==> config.mk <==
export PLATFORM = ihp-sg13g2
export DESIGN_NAME = multicycle_control
export DESIGN_NICKNAME = d
export VERILOG_FILES = /design/src/rtl/multicycle_control.sv
export SDC_FILE = /design/constraint.sdc
export NUM_CORES = 1
export LEC_CHECK = 0
export CORE_ASPECT_RATIO = 1.25
export CORE_MARGIN = 17
export CORE_UTILIZATION = 60
export CTS_CLUSTER_DIAMETER = 30
export DETAILED_ROUTE_END_ITERATION = 10
export DONT_BUFFER_PORTS = 1
export PLACE_DENSITY_LB_ADDON = 0.12
export SLEW_MARGIN = 25
export SYNTH_ARGS = -nofsm -noshare
export SYNTH_HDL_FRONTEND = slang
export SYNTH_SLANG_ARGS = --single-unit
==> constraint.sdc <==
create_clock -name clk -period 2.67 [get_ports clk]
set_input_delay 0.267 -clock clk [delete_from_list [all_inputs] [get_ports clk]]
set_output_delay 0.267 -clock clk [all_outputs]
set_load 0.05 [all_outputs]
==> src/rtl/multicycle_control.sv <==
// Multi-cycle control FSM for the MIPS-subset datapath: fetch, decode, execute,
// memory, writeback, with memory timeouts, illegal-opcode trap and retire counter.
module multicycle_control #(
  parameter int TIMEOUT = 16,
  parameter int CNT_W   = 32
) (
  input  logic             clk,
  input  logic             rst,
  input  logic             start,
  input  logic             stop_req,
  input  logic [5:0]       opcode,
  input  logic [5:0]       funct,
  output logic             imem_req,
  input  logic             imem_ack,
  output logic             ir_load,
  output logic             dmem_req,
  input  logic             dmem_ack,
  output logic             memread,
  output logic             memwrite,
  output logic             alu_en,
  output logic [3:0]       aluOp,
  output logic             immReg,
  output logic             regDst,
  output logic             memtoreg,
  output logic             regwrite,
  output logic             pc_en,
  output logic             busy,
  output logic             trap,
  output logic [1:0]       trap_cause,
  output logic [CNT_W-1:0] retired_count
);

  localparam int WW = (TIMEOUT < 2) ? 1 : $clog2(TIMEOUT + 1);
  localparam logic [WW-1:0] WAIT_LAST = WW'(TIMEOUT - 1);

  typedef enum logic [2:0] {
    S_IDLE, S_FETCH, S_DECODE, S_EXEC, S_MEM, S_WB, S_TRAP
  } state_e;

  typedef enum logic [2:0] {
    C_ADD, C_SUB, C_AND, C_ADDI, C_LW, C_SW
  } cls_e;

  state_e            state_q;
  cls_e              cls_q, cls_d;
  logic              legal_d;
  logic [WW-1:0]     wait_q;
  logic              stop_q;
  logic [1:0]        cause_q;
  logic [CNT_W-1:0]  cnt_q;
  logic              retire;
  logic              stopping;

  // Instruction class decode; only consumed on the DECODE edge.
  always_comb begin
    legal_d = 1'b1;
    cls_d   = C_ADD;
    case (opcode)
      6'h00: begin
        case (funct)
          6'h20, 6'h21: cls_d = C_ADD;
          6'h22:        cls_d = C_SUB;
          6'h24:        cls_d = C_AND;
          default:      legal_d = 1'b0;
        endcase
      end
      6'h08:   cls_d = C_ADDI;
      6'h23:   cls_d = C_LW;
      6'h2B:   cls_d = C_SW;
      default: legal_d = 1'b0;
    endcase
  end

  assign retire   = (state_q == S_WB) ||
                    (state_q == S_MEM && cls_q == C_SW && dmem_ack);
  assign stopping = stop_q | stop_req;

  always_ff @(posedge clk or posedge rst) begin
    if (rst) begin
      state_q <= S_IDLE;
      cls_q   <= C_ADD;
      wait_q  <= '0;
      stop_q  <= 1'b0;
      cause_q <= 2'b00;
      cnt_q   <= '0;
    end else begin
      if (state_q != S_TRAP && stop_req) stop_q <= 1'b1;
      case (state_q)
        S_IDLE: begin
          if (start) begin
            state_q <= S_FETCH;
            wait_q  <= '0;
          end
        end
        S_FETCH: begin
          if (imem_ack) begin
            state_q <= S_DECODE;
          end else if (wait_q == WAIT_LAST) begin
            state_q <= S_TRAP;
            cause_q <= 2'b10;
          end else begin
            wait_q <= wait_q + 1'b1;
          end
        end
        S_DECODE: begin
          if (legal_d) begin
            cls_q   <= cls_d;
            state_q <= S_EXEC;
          end else begin
            state_q <= S_TRAP;
            cause_q <= 2'b01;
          end
        end
        S_EXEC: begin
          if (cls_q == C_LW || cls_q == C_SW) begin
            state_q <= S_MEM;
            wait_q  <= '0;
          end else begin
            state_q <= S_WB;
          end
        end
        S_MEM: begin
          if (dmem_ack) begin
            if (cls_q == C_LW) state_q <= S_WB;
          end else if (wait_q == WAIT_LAST) begin
            state_q <= S_TRAP;
            cause_q <= 2'b11;
          end else begin
            wait_q <= wait_q + 1'b1;
          end
        end
        S_WB:    ;
        default: state_q <= S_TRAP;
      endcase
      // Retire overrides the per-state next state chosen above.
      if (retire) begin
        cnt_q <= cnt_q + 1'b1;
        if (stopping) begin
          state_q <= S_IDLE;
          stop_q  <= 1'b0;
        end else begin
          state_q <= S_FETCH;
          wait_q  <= '0;
        end
      end
    end
  end

  always_comb begin
    imem_req = 1'b0;
    ir_load  = 1'b0;
    dmem_req = 1'b0;
    memread  = 1'b0;
    memwrite = 1'b0;
    alu_en   = 1'b0;
    aluOp    = 4'b0000;
    immReg   = 1'b0;
    regDst   = 1'b0;
    memtoreg = 1'b0;
    regwrite = 1'b0;
    pc_en    = retire;
    case (state_q)
      S_FETCH: begin
        imem_req = 1'b1;
        ir_load  = imem_ack;
      end
      S_EXEC: begin
        alu_en = 1'b1;
        aluOp  = (cls_q == C_SUB) ? 4'b0001 : (cls_q == C_AND) ? 4'b0010 : 4'b0000;
        immReg = (cls_q == C_ADDI || cls_q == C_LW || cls_q == C_SW);
      end
      S_MEM: begin
        dmem_req = 1'b1;
        memread  = (cls_q == C_LW);
        memwrite = (cls_q == C_SW);
        immReg   = 1'b1;
      end
      S_WB: begin
        regwrite = 1'b1;
        regDst   = (cls_q == C_ADD || cls_q == C_SUB || cls_q == C_AND);
        memtoreg = (cls_q == C_LW);
      end
      default: ;
    endcase
  end

  assign busy          = (state_q != S_IDLE);
  assign trap          = (state_q == S_TRAP);
  assign trap_cause    = cause_q;
  assign retired_count = cnt_q;

endmodule

# Word-level counts from Yosys, hierarchy flattened
# Cells that the tools add are included.
# word_totals
inputBits	18
reg_bits	46
latch_bits	0
word_cells	100
mem_bits_rw	0
rom_bits	0
mem_count	0
# classes
n_shift	0
n_eq_ne	28
n_mul	0
add_sub_neg	2
mux	44
div_mod_pow	0
bitwise_logic	1
reduce_logical	19
order_cmp	0
# ops
operator	n
== test 6 bit (second input constant)	6
two-way mux 5 bit	7
adder 32 x 1 -> 32 bit (second input constant)	1
two-way mux 3 bit	7
case mux 5 bit (4 select lines)	1
case mux 3 bit (6 select lines)	1
two-way mux 2 bit	8
== test 3 bit (second input constant)	5
two-way mux 1 bit	15
== test 3 x 2 -> 1 bit (second input constant)	4
case mux 3 bit (4 select lines)	1
!= test 2 bit (second input constant)	5
== test 3 x 1 -> 1 bit (second input constant)	2
== test 6 x 4 -> 1 bit (second input constant)	1
zero test 3 bit	2
zero test 6 bit	1
logical OR 1 bit	6
!= test 3 bit (second input constant)	2
case mux 2 bit (3 select lines)	1
AND reduction 6 bit	1
nonzero test 3 bit	2
adder 5 x 1 -> 5 bit (second input constant)	1
== test 5 x 4 -> 1 bit (second input constant)	1
!= test 4 x 3 -> 1 bit (second input constant)	1
9 further kinds	12

# Depth between registers and ports, before layout
# Gate-level depths: netlist (run 1).
# logic_depth
ltp_word	7
ltp_mapped	6
mapped_depth_nobuf	6

# Worst setup path before layout (run 1)
# Ideal clock, no wire load.
# synth_timing
path_kind	register to register
from	register cls_q[0]
to	register cnt_q[2] (netlist: retired_count[2])
stages_incl_launch_ff	6
path_slack_ps	1197
t_arrival_ps	1343
synth_period_minus_slack_ps	1473
path_buffers	0
cell_sequence	dfrbpq_1 nor2b_1 a21oi_1 nor2b_1 and3_1 xor2_1
# synth_via
elab_chain_cells	4
# synth_rtl
element	line_no	text
start, declared	45	cls_e cls_q, cls_d;
start signal, assigned	107	cls_q <= cls_d;
== test 3 bit	75	(state_q == S_MEM && cls_q == C_SW && dmem_ack);
logical AND 1 bit (2 in series)	75	
logical OR 1 bit	74	assign retire = (state_q == S_WB) ||
net pc_en	26	output logic pc_en,
end signal, assigned	137	cnt_q <= cnt_q + 1'b1;
end, declared	50	logic [CNT_W-1:0] cnt_q;
# The timed path passes the listed nets, and every way through them passes these cells.
# A chain may end at the register's enable or synchronous reset.

# Worst setup path after layout (run 1)
# layout_timing
from	register state_q[2]
to	output port memwrite
# layout_via
elab_chain_cells	2
# layout_rtl
element	line_no	text
start, declared	44	state_e state_q;
start signal, assigned	80	state_q <= S_IDLE;
start signal, assigned	91	state_q <= S_FETCH;
start signal, assigned	97	state_q <= S_DECODE;
== test 3 bit	162	case (state_q)
two-way mux 1 bit	162	
end, declared	19	output logic memwrite,
# No other way between the ends.

==> qor.txt, run 1 <==
overall power = 1877 µW
DRC = 0
count leader, synth = dfrbpq_1
CP Max Fanout = 8
Hold Crit Depth = 2
internal power = 1306 µW
Seq pwr share = 60.9%
DRT Pass-1 Iters = 4
CTS resizes = 0
nets@finish = 318
Worst-path clk slew = 0.04 ns
number of global-route vias before repair = 1972
Reg2Reg Launch Point = retired_count[5]
routed len/inst = 26.53 µm
Cells after DPL = 289
Max Clock Freq = 540.2 MHz
Synth Register Bits = 46
final hold viol count = 0
Die Ht = 131.7 µm
minimum clock period = 1.851 ns
leakage power = 0.1807 µW
Routed Antenna Nets = 0
crit path DAT = 1.58 ns
root buffer cell = buf_4
detailed-placement wirelength estimate = 6541 µm
effective utilization at floorplan = 62.30%
final setup violation count = 0
Layout area overhead = 4.003%
clock network power share = 14.4%
R2R cell count = 6
setup_tns = 0 ns
Required @ worst endpoint = 2.40 ns
clk_skew = 0.005419 ns
row cnt = 25
VDD IR max = 4918 µV
Slew Limit Fails = 0
pwr/cell area = 394.3 nW/µm²
Critical Path Start = state_q[2]
TritonCTS clock tree = done
kind of critical path = reg2out
minimum hold slack = 0.1613 ns
Ports = 69
GR Util All Layers = 7.807%
Skew-Pair Late Insertion Delay = 0.23 ns
vias per cell = 6.480
Metal3 routed WL = 3061 µm
Logic pwr share = 24.7%
most frequent cells after synthesis = dfrbpq_1 (46), nand2_1 (26), xnor2_1 (25)
Die X = 112.1 µm
gr ovfl total = 0
cell accounting for the most synthesized area = dfrbpq_1
# diodes = 0
hold buffers post-CTS = 0
Setup crit end kind = output pin
RSZ-0062 raised after global routing = no
max cap viols = 0
H-Tree Level Count = 3
via count = 1944
hold_sp = stop_req
Slew @ Worst Pin = 0.7379 ns
first-pass GRT wire length = 12970 µm
Total Wirelength = 7960 µm
largest net degree at the start of global routing = 9
Final Wtd Congestion = 0.5217
Metal2 wire length = 4752 µm
Placed Area = 4619 µm²
Synth cell types = 31
Final period util = 69.33%
Mean Syn Cell Area = 16.29 µm²
switching fraction of total power = 30.44%
synth warn = 1
Mapped Cells = 281
die area = 14760 µm²
Filler Cell Count = 372
non-filler cells, final = 300
Startpoint Class = flop
Primary FF master, synth = dfrbpq_1
largest cells by area after synthesis = dfrbpq_1 (49%), xnor2_1 (7.9%), nand2_1 (4.1%), nand3_1 (3.2%), nor2_1 (3.0%)
Final Cell Area = 4761 µm²
number of clock sinks = 46
max-fanout violation count = 0
WL Metal4 = 138 µm
run status = finished, final reports clean
Mapped Area = 4578 µm²
initial antenna violation count = 0
initial drt markers = 87
Yosys top cell area share = 49.23%
Num CTS Buffers = 9
NetSw = 571.4 µW
relative slew slack = 70.57%
PortBufs = 0
CTS Buffer Depth = 2
HP Class = in2reg
Seq/Total Area, Yosys = 49.23%
fraction of layout cells with a size suffix above 1 = 4.000%
core area = 7348 µm²
tap cell count = 0
setup bufs post-CTS = 0
-- cell type report --
cell class / instances / area [µm²] / area share (%)
flip-flops and latches: 46 / 2253 / 47.33
multi-input cells: 210 / 2157 / 45.31
inverters: 17 / 92.53 / 1.944
clock inverters: 2 / 10.89 / 0.2287
tie cells: 2 / 14.52 / 0.3049
clock buffers: 9 / 130.6 / 2.744
repair buffers: 14 / 101.6 / 2.134
-- routing by layer --
| layer | track usage, % | up-vias | part of all wire, % |
|---|---|---|---|
| Metal1 | - | 1042 | - |
| Metal5 | 0 | - | 0.10 |
| Metal4 | 0 | 2 | 1.7 |
| Metal2 | 21.45 | 861 | 60 |
| Metal3 | 10.94 | 39 | 38 |
-- critical path, stage by stage, from the launching register on --
cell      delay, ns
dfrbpq_1       0.18
buf_1          0.15
nand2b_1       0.16
nor2_1         0.47
and3_1         0.40
-- flip-flops by register name (all words and copies together) (netlist names) --
register,cells
retired_count,32
wait_q,5
state_q,3
stop_q,1
trap_cause,2
cls_q,3
-- power by group through the flow --
stage	Clock, µW	Combinational [µW]	Sequential, µW
3_5_place_dp	0	460	1160
5_1_grt	302	503	1150
2_1_floorplan	0	378	1140
3_3_place_gp	0	458	1160
4_1_cts	278	462	1140
6_report	271	464	1140
-- final timing paths --
path | end | slack (ns)
setup / recovery | memwrite | 0.82
hold / removal | stop_q | 0.16
setup reg to reg | retired_count[31] | 1.01
hold reg to reg | stop_q | 0.30
max in group asynchronous | retired_count[20] | 1.91
min in group asynchronous | stop_q | 0.22
-- cell usage in the layout, fill, tap and decap left out, types with 5 or more instances in the layout --
cell and n:
dfrbpq_1 46, nand2_1 26, xnor2_1 25, inv_1 19, nor2_1 19, nand3_1 16
o21ai_1 15, buf_1 14, a21oi_1 13, nor3_1 12, and2_1 10, nand4_1 10
buf_4 9, nand2b_1 8, or2_1 7, xor2_1 7, nor2b_1 6, a22oi_1 6
nor4_1 5
-- cells by family after synthesis --
group | after synthesis | share of synthesized area, %
AOI/OAI and AO/OA | 40 | 8.715
xor gates and xnor gates | 32 | 10.15
buffers and inverters | 24 | 3.488
DFF | 46 | 49.23
muxes | 1 | 0.3964
other | 1 | 0.1585
and+or+nand+nor | 137 | 27.87
-- through the flow --
| step | utilization, % | setup slack [ns] |
|---|---|---|
| finish | 64.79 | 0.8188 |
| global route | 64.79 | 0.6915 |
| CTS | 64.79 | 0.7938 |
| detailed placement | 62.86 | 1.007 |
| global placement | 62.86 | 1.033 |
| floorplan | - | 1.197 |
No activity file was read; power rests on OpenSTA's default activity.
==> run 2, diff against run 1 <==
--- a/config.mk
+++ b/config.mk
@@ -5,6 +5,7 @@
 export SDC_FILE = /design/constraint.sdc
 export NUM_CORES = 1
 export LEC_CHECK = 0
+export ABC_AREA = 1
 export CORE_ASPECT_RATIO = 1.25
 export CORE_MARGIN = 17
 export CORE_UTILIZATION = 60
==> constraint.sdc (replaced) <==
create_clock -name clk -period 1.81 [get_ports clk]
set_input_delay 0.181 -clock clk [delete_from_list [all_inputs] [get_ports clk]]
set_output_delay 0.181 -clock clk [all_outputs]
set_load 0.05 [all_outputs]
==> run 2 against run 1 <==
Net effect:
- global-route usage is essentially flat
- sequential share of layout area fell by 0.39 points
- synthesized area decreased by 3.4%
- cell count up 16%
- critical path depth is 5 higher
- via count rose by 6.4%
- synthesized cell count rose by 8.2%
- clock power up 46%
- critical path type is now reg2reg
- critical endpoint is now trap_cause[1]
- highest routed layer is now Metal4
==> qor.txt, run 2 <==
relative slew slack = 81.76% (+11 points)
core area = 6924 µm² (-5.8%)
largest cells by area after synthesis = dfrbpq_1 (51%), nor2_1 (8.0%), nand2_1 (7.4%), inv_1 (5.0%), xnor2_1 (4.9%)
H-Tree Level Count = 3 (unchanged)
commonest non-fill, non-tap cells in the layout = nor2_1 (49), dfrbpq_1 (46), nand2_1 (45), inv_1 (43), buf_1 (35)
PortBufs = 0 (unchanged)
max cap viols = 0 (unchanged)
Filler Cell Count = 366 (-1.6%)
hold buffers post-CTS = 0 (unchanged)
via count = 2069 (+6.4%)
VDD IR max = 3721 µV (-24%)
Placed Area = 4659 µm² (+0.86%)
setup bufs post-CTS = 0 (unchanged)
Final Wtd Congestion = 0.4959 (-4.9%)
effective utilization at floorplan = 63.86% (+1.6 points)
DRT Pass-1 Iters = 4 (unchanged)
Cells after DPL = 337 (+17%)
Worst-path clk slew = 0.04 ns (about the same)
Setup crit end kind = flop
routed len/inst = 22.71 µm (-14%)
largest net degree at the start of global routing = 9 (unchanged)
hold_sp = stop_req
Synth cell types = 25 (-19%)
RSZ-0062 raised after global routing = no
most frequent cells after synthesis = nor2_1 (49), dfrbpq_1 (46), nand2_1 (45)
Ports = 69 (unchanged)
run status = finished, final reports clean
Final period util = 84.86%
detailed-placement wirelength estimate = 6569 µm (+0.43%)
number of global-route vias before repair = 2056 (+4.3%)
Routed Antenna Nets = 0 (unchanged)
Mapped Area = 4422 µm² (-3.4%)
# diodes = 0 (unchanged)
minimum clock period = 1.536 ns
GRT busiest layer = Metal2
Layout area overhead = 8.576%
clk_skew = 0.003781 ns (-0.001638 ns)
Metal3 routed WL = 3326 µm (+8.7%)
kind of critical path = reg2reg
Startpoint Class = flop
crit path DAT = 1.63 ns (+0.05 ns)
TritonCTS clock tree = done
Synth Register Bits = 46 (unchanged)
Yosys top cell area share = 50.97% (+1.7 points)
HP Class = in2reg
Max Clock Freq = 651.1 MHz
final hold viol count = 0 (unchanged)
pwr/cell area = 516.6 nW/µm² (+31%)
Primary FF master, synth = dfrbpq_1
leakage power = 0.1474 µW (-18%)
Metal2 wire length = 4325 µm (-9.0%)
R2R cell count = 9 (+3)
cell accounting for the most synthesized area = dfrbpq_1
first-pass GRT wire length = 12580 µm (-3.1%)
synth warn = 1 (unchanged)
commonest non-fill, non-tap cell in the layout = nor2_1
Hold Crit Depth = 2 (unchanged)
Total Wirelength = 7903 µm (-0.72%)
R2R setup slack = 0.27 ns (-0.74 ns)
Seq/Total Area, Yosys = 50.97% (+1.7 points)
row cnt = 24 (-4.0%)
fraction of layout cells with a size suffix above 1 = 3.736% (-0.26 points)
Metal3 usage in global routing = 11.57% (+0.63 points)
Slew @ Worst Pin = 0.4575 ns (-0.2804 ns)
Metal4 Usage GRT = 0.06479% (+0.065 points)
Worst R2R End = trap_cause[1]
Final Cell Area = 4801 µm² (+0.84%)
CP Max Fanout = 7 (-1)
CTS Buffer Depth = 2 (unchanged)
setup_tns = 0 ns (unchanged)
max reg flops = 32 (unchanged)
DRC = 0 (unchanged)
non-filler cells, final = 348 (+16%)
gr ovfl total = 0 (unchanged)
root buffer cell = buf_4
GR Util All Layers = 7.834% (+0.027 points)
Skew-Pair Late Insertion Delay = 0.23 ns (about the same)
vias per cell = 5.945 (-8.2%)
Required @ worst endpoint = 1.90 ns (-0.50 ns)
initial drt markers = 113 (+30%)
Die X = 110.8 µm (-1.2%)
Mean Syn Cell Area = 14.55 µm² (-11%)
final setup violation count = 0 (unchanged)
CTS resizes = 0 (unchanged)
die area = 14400 µm² (-2.5%)
Num CTS Buffers = 9 (unchanged)
Die Ht = 130.0 µm (-1.3%)
Min-Delay Endpoint = stop_q
initial antenna violation count = 0 (unchanged)
nets@finish = 366 (+15%)
Mapped Cells = 304 (+8.2%)
Slew Limit Fails = 0 (unchanged)
tap cell count = 0 (unchanged)
Reg2Reg Launch Point = state_q[2]
number of clock sinks = 46 (unchanged)
Metal2 Usage GRT = 20.76% (-0.69 points)
count leader, synth = nor2_1
WL Metal4 = 252 µm (+83%)
max-fanout violation count = 0 (unchanged)
[run 2: cell types whose count changed after synthesis, moves of 3 or more]
cell and change:
a21o_1 -3, a21oi_1 +9, a22oi_1 -3, and2_1 -7, and4_1 -3, buf_1 -4
inv_1 +24, nand2_1 +19, nand2b_1 -3, nand4_1 -7, nor2_1 +30, nor4_1 -4
or2_1 -7, xnor2_1 -10
[run 2: kinds of logic after synthesis]
kind of cell,after synthesis,share of synthesized area [%]
simple gates,153,28.27
compound gates,39,8.204
buf+inv,45,5.827
flops,46,50.97
other cells,1,0.1641
xor+xnor,20,6.566
[run 2: report_power, final]
part	internal, µW	total (µW)	switching (µW)
Clock	186	395	209
Sequential	1520	1600	87.3
Combinational	121	481	360
Total	1820	2480	656
[run 2: routing by layer]
layer | vias up | part of all wire, %
Metal1 | 1101 | -
Metal3 | 51 | 42
Metal2 | 917 | 55
Metal5 | - | 0
Metal4 | 0 | 3.2
[run 2: cell type report]
class	count	area (µm²)	share of cell area [%]
clock inverter	2	10.89	0.2268
multi-input combinational	212	1903	39.64
timing repair buffer	35	254.0	5.291
clock buffer	9	130.6	2.721
inverter	42	234.1	4.875
sequential	46	2253	46.94
tie	2	14.52	0.3023
[run 2: how the worst max path moves through the flow]
stage,from,end
4_1_cts,state_q[2],trap_cause[1]
6_report,state_q[2],trap_cause[1]
2_1_floorplan,state_q[2],retired_count[13]
3_3_place_gp,state_q[2],trap_cause[1]
3_5_place_dp,state_q[2],trap_cause[1]
5_1_grt,cls_q[2],retired_count[15]
[run 2: worst max-delay path, cell delays in order (launching register included)]
cell      delay, ns
dfrbpq_1       0.24
inv_4          0.06
nor3_2         0.09
buf_1          0.30
nor2_1         0.21
inv_1          0.06
a21oi_1        0.07
nor3_1         0.12
nand2_1        0.14
o21ai_1        0.12
[run 2: per-stage QoR]
| stage | total power (µW) | util (%) | hold WS (ns) | setup WS (ns) |
|---|---|---|---|---|
| global route | 2593 | 69.34 | 0.06792 | 0.07917 |
| global placement | 2092 | 67.30 | 0.2822 | 0.3283 |
| detailed placement | 2107 | 67.30 | 0.2952 | 0.2902 |
| finish | 2480 | 69.34 | 0.08598 | 0.2741 |
| CTS | 2496 | 69.34 | 0.08028 | 0.2701 |
| floorplan | 1994 | - | 0.2707 | 0.03272 |
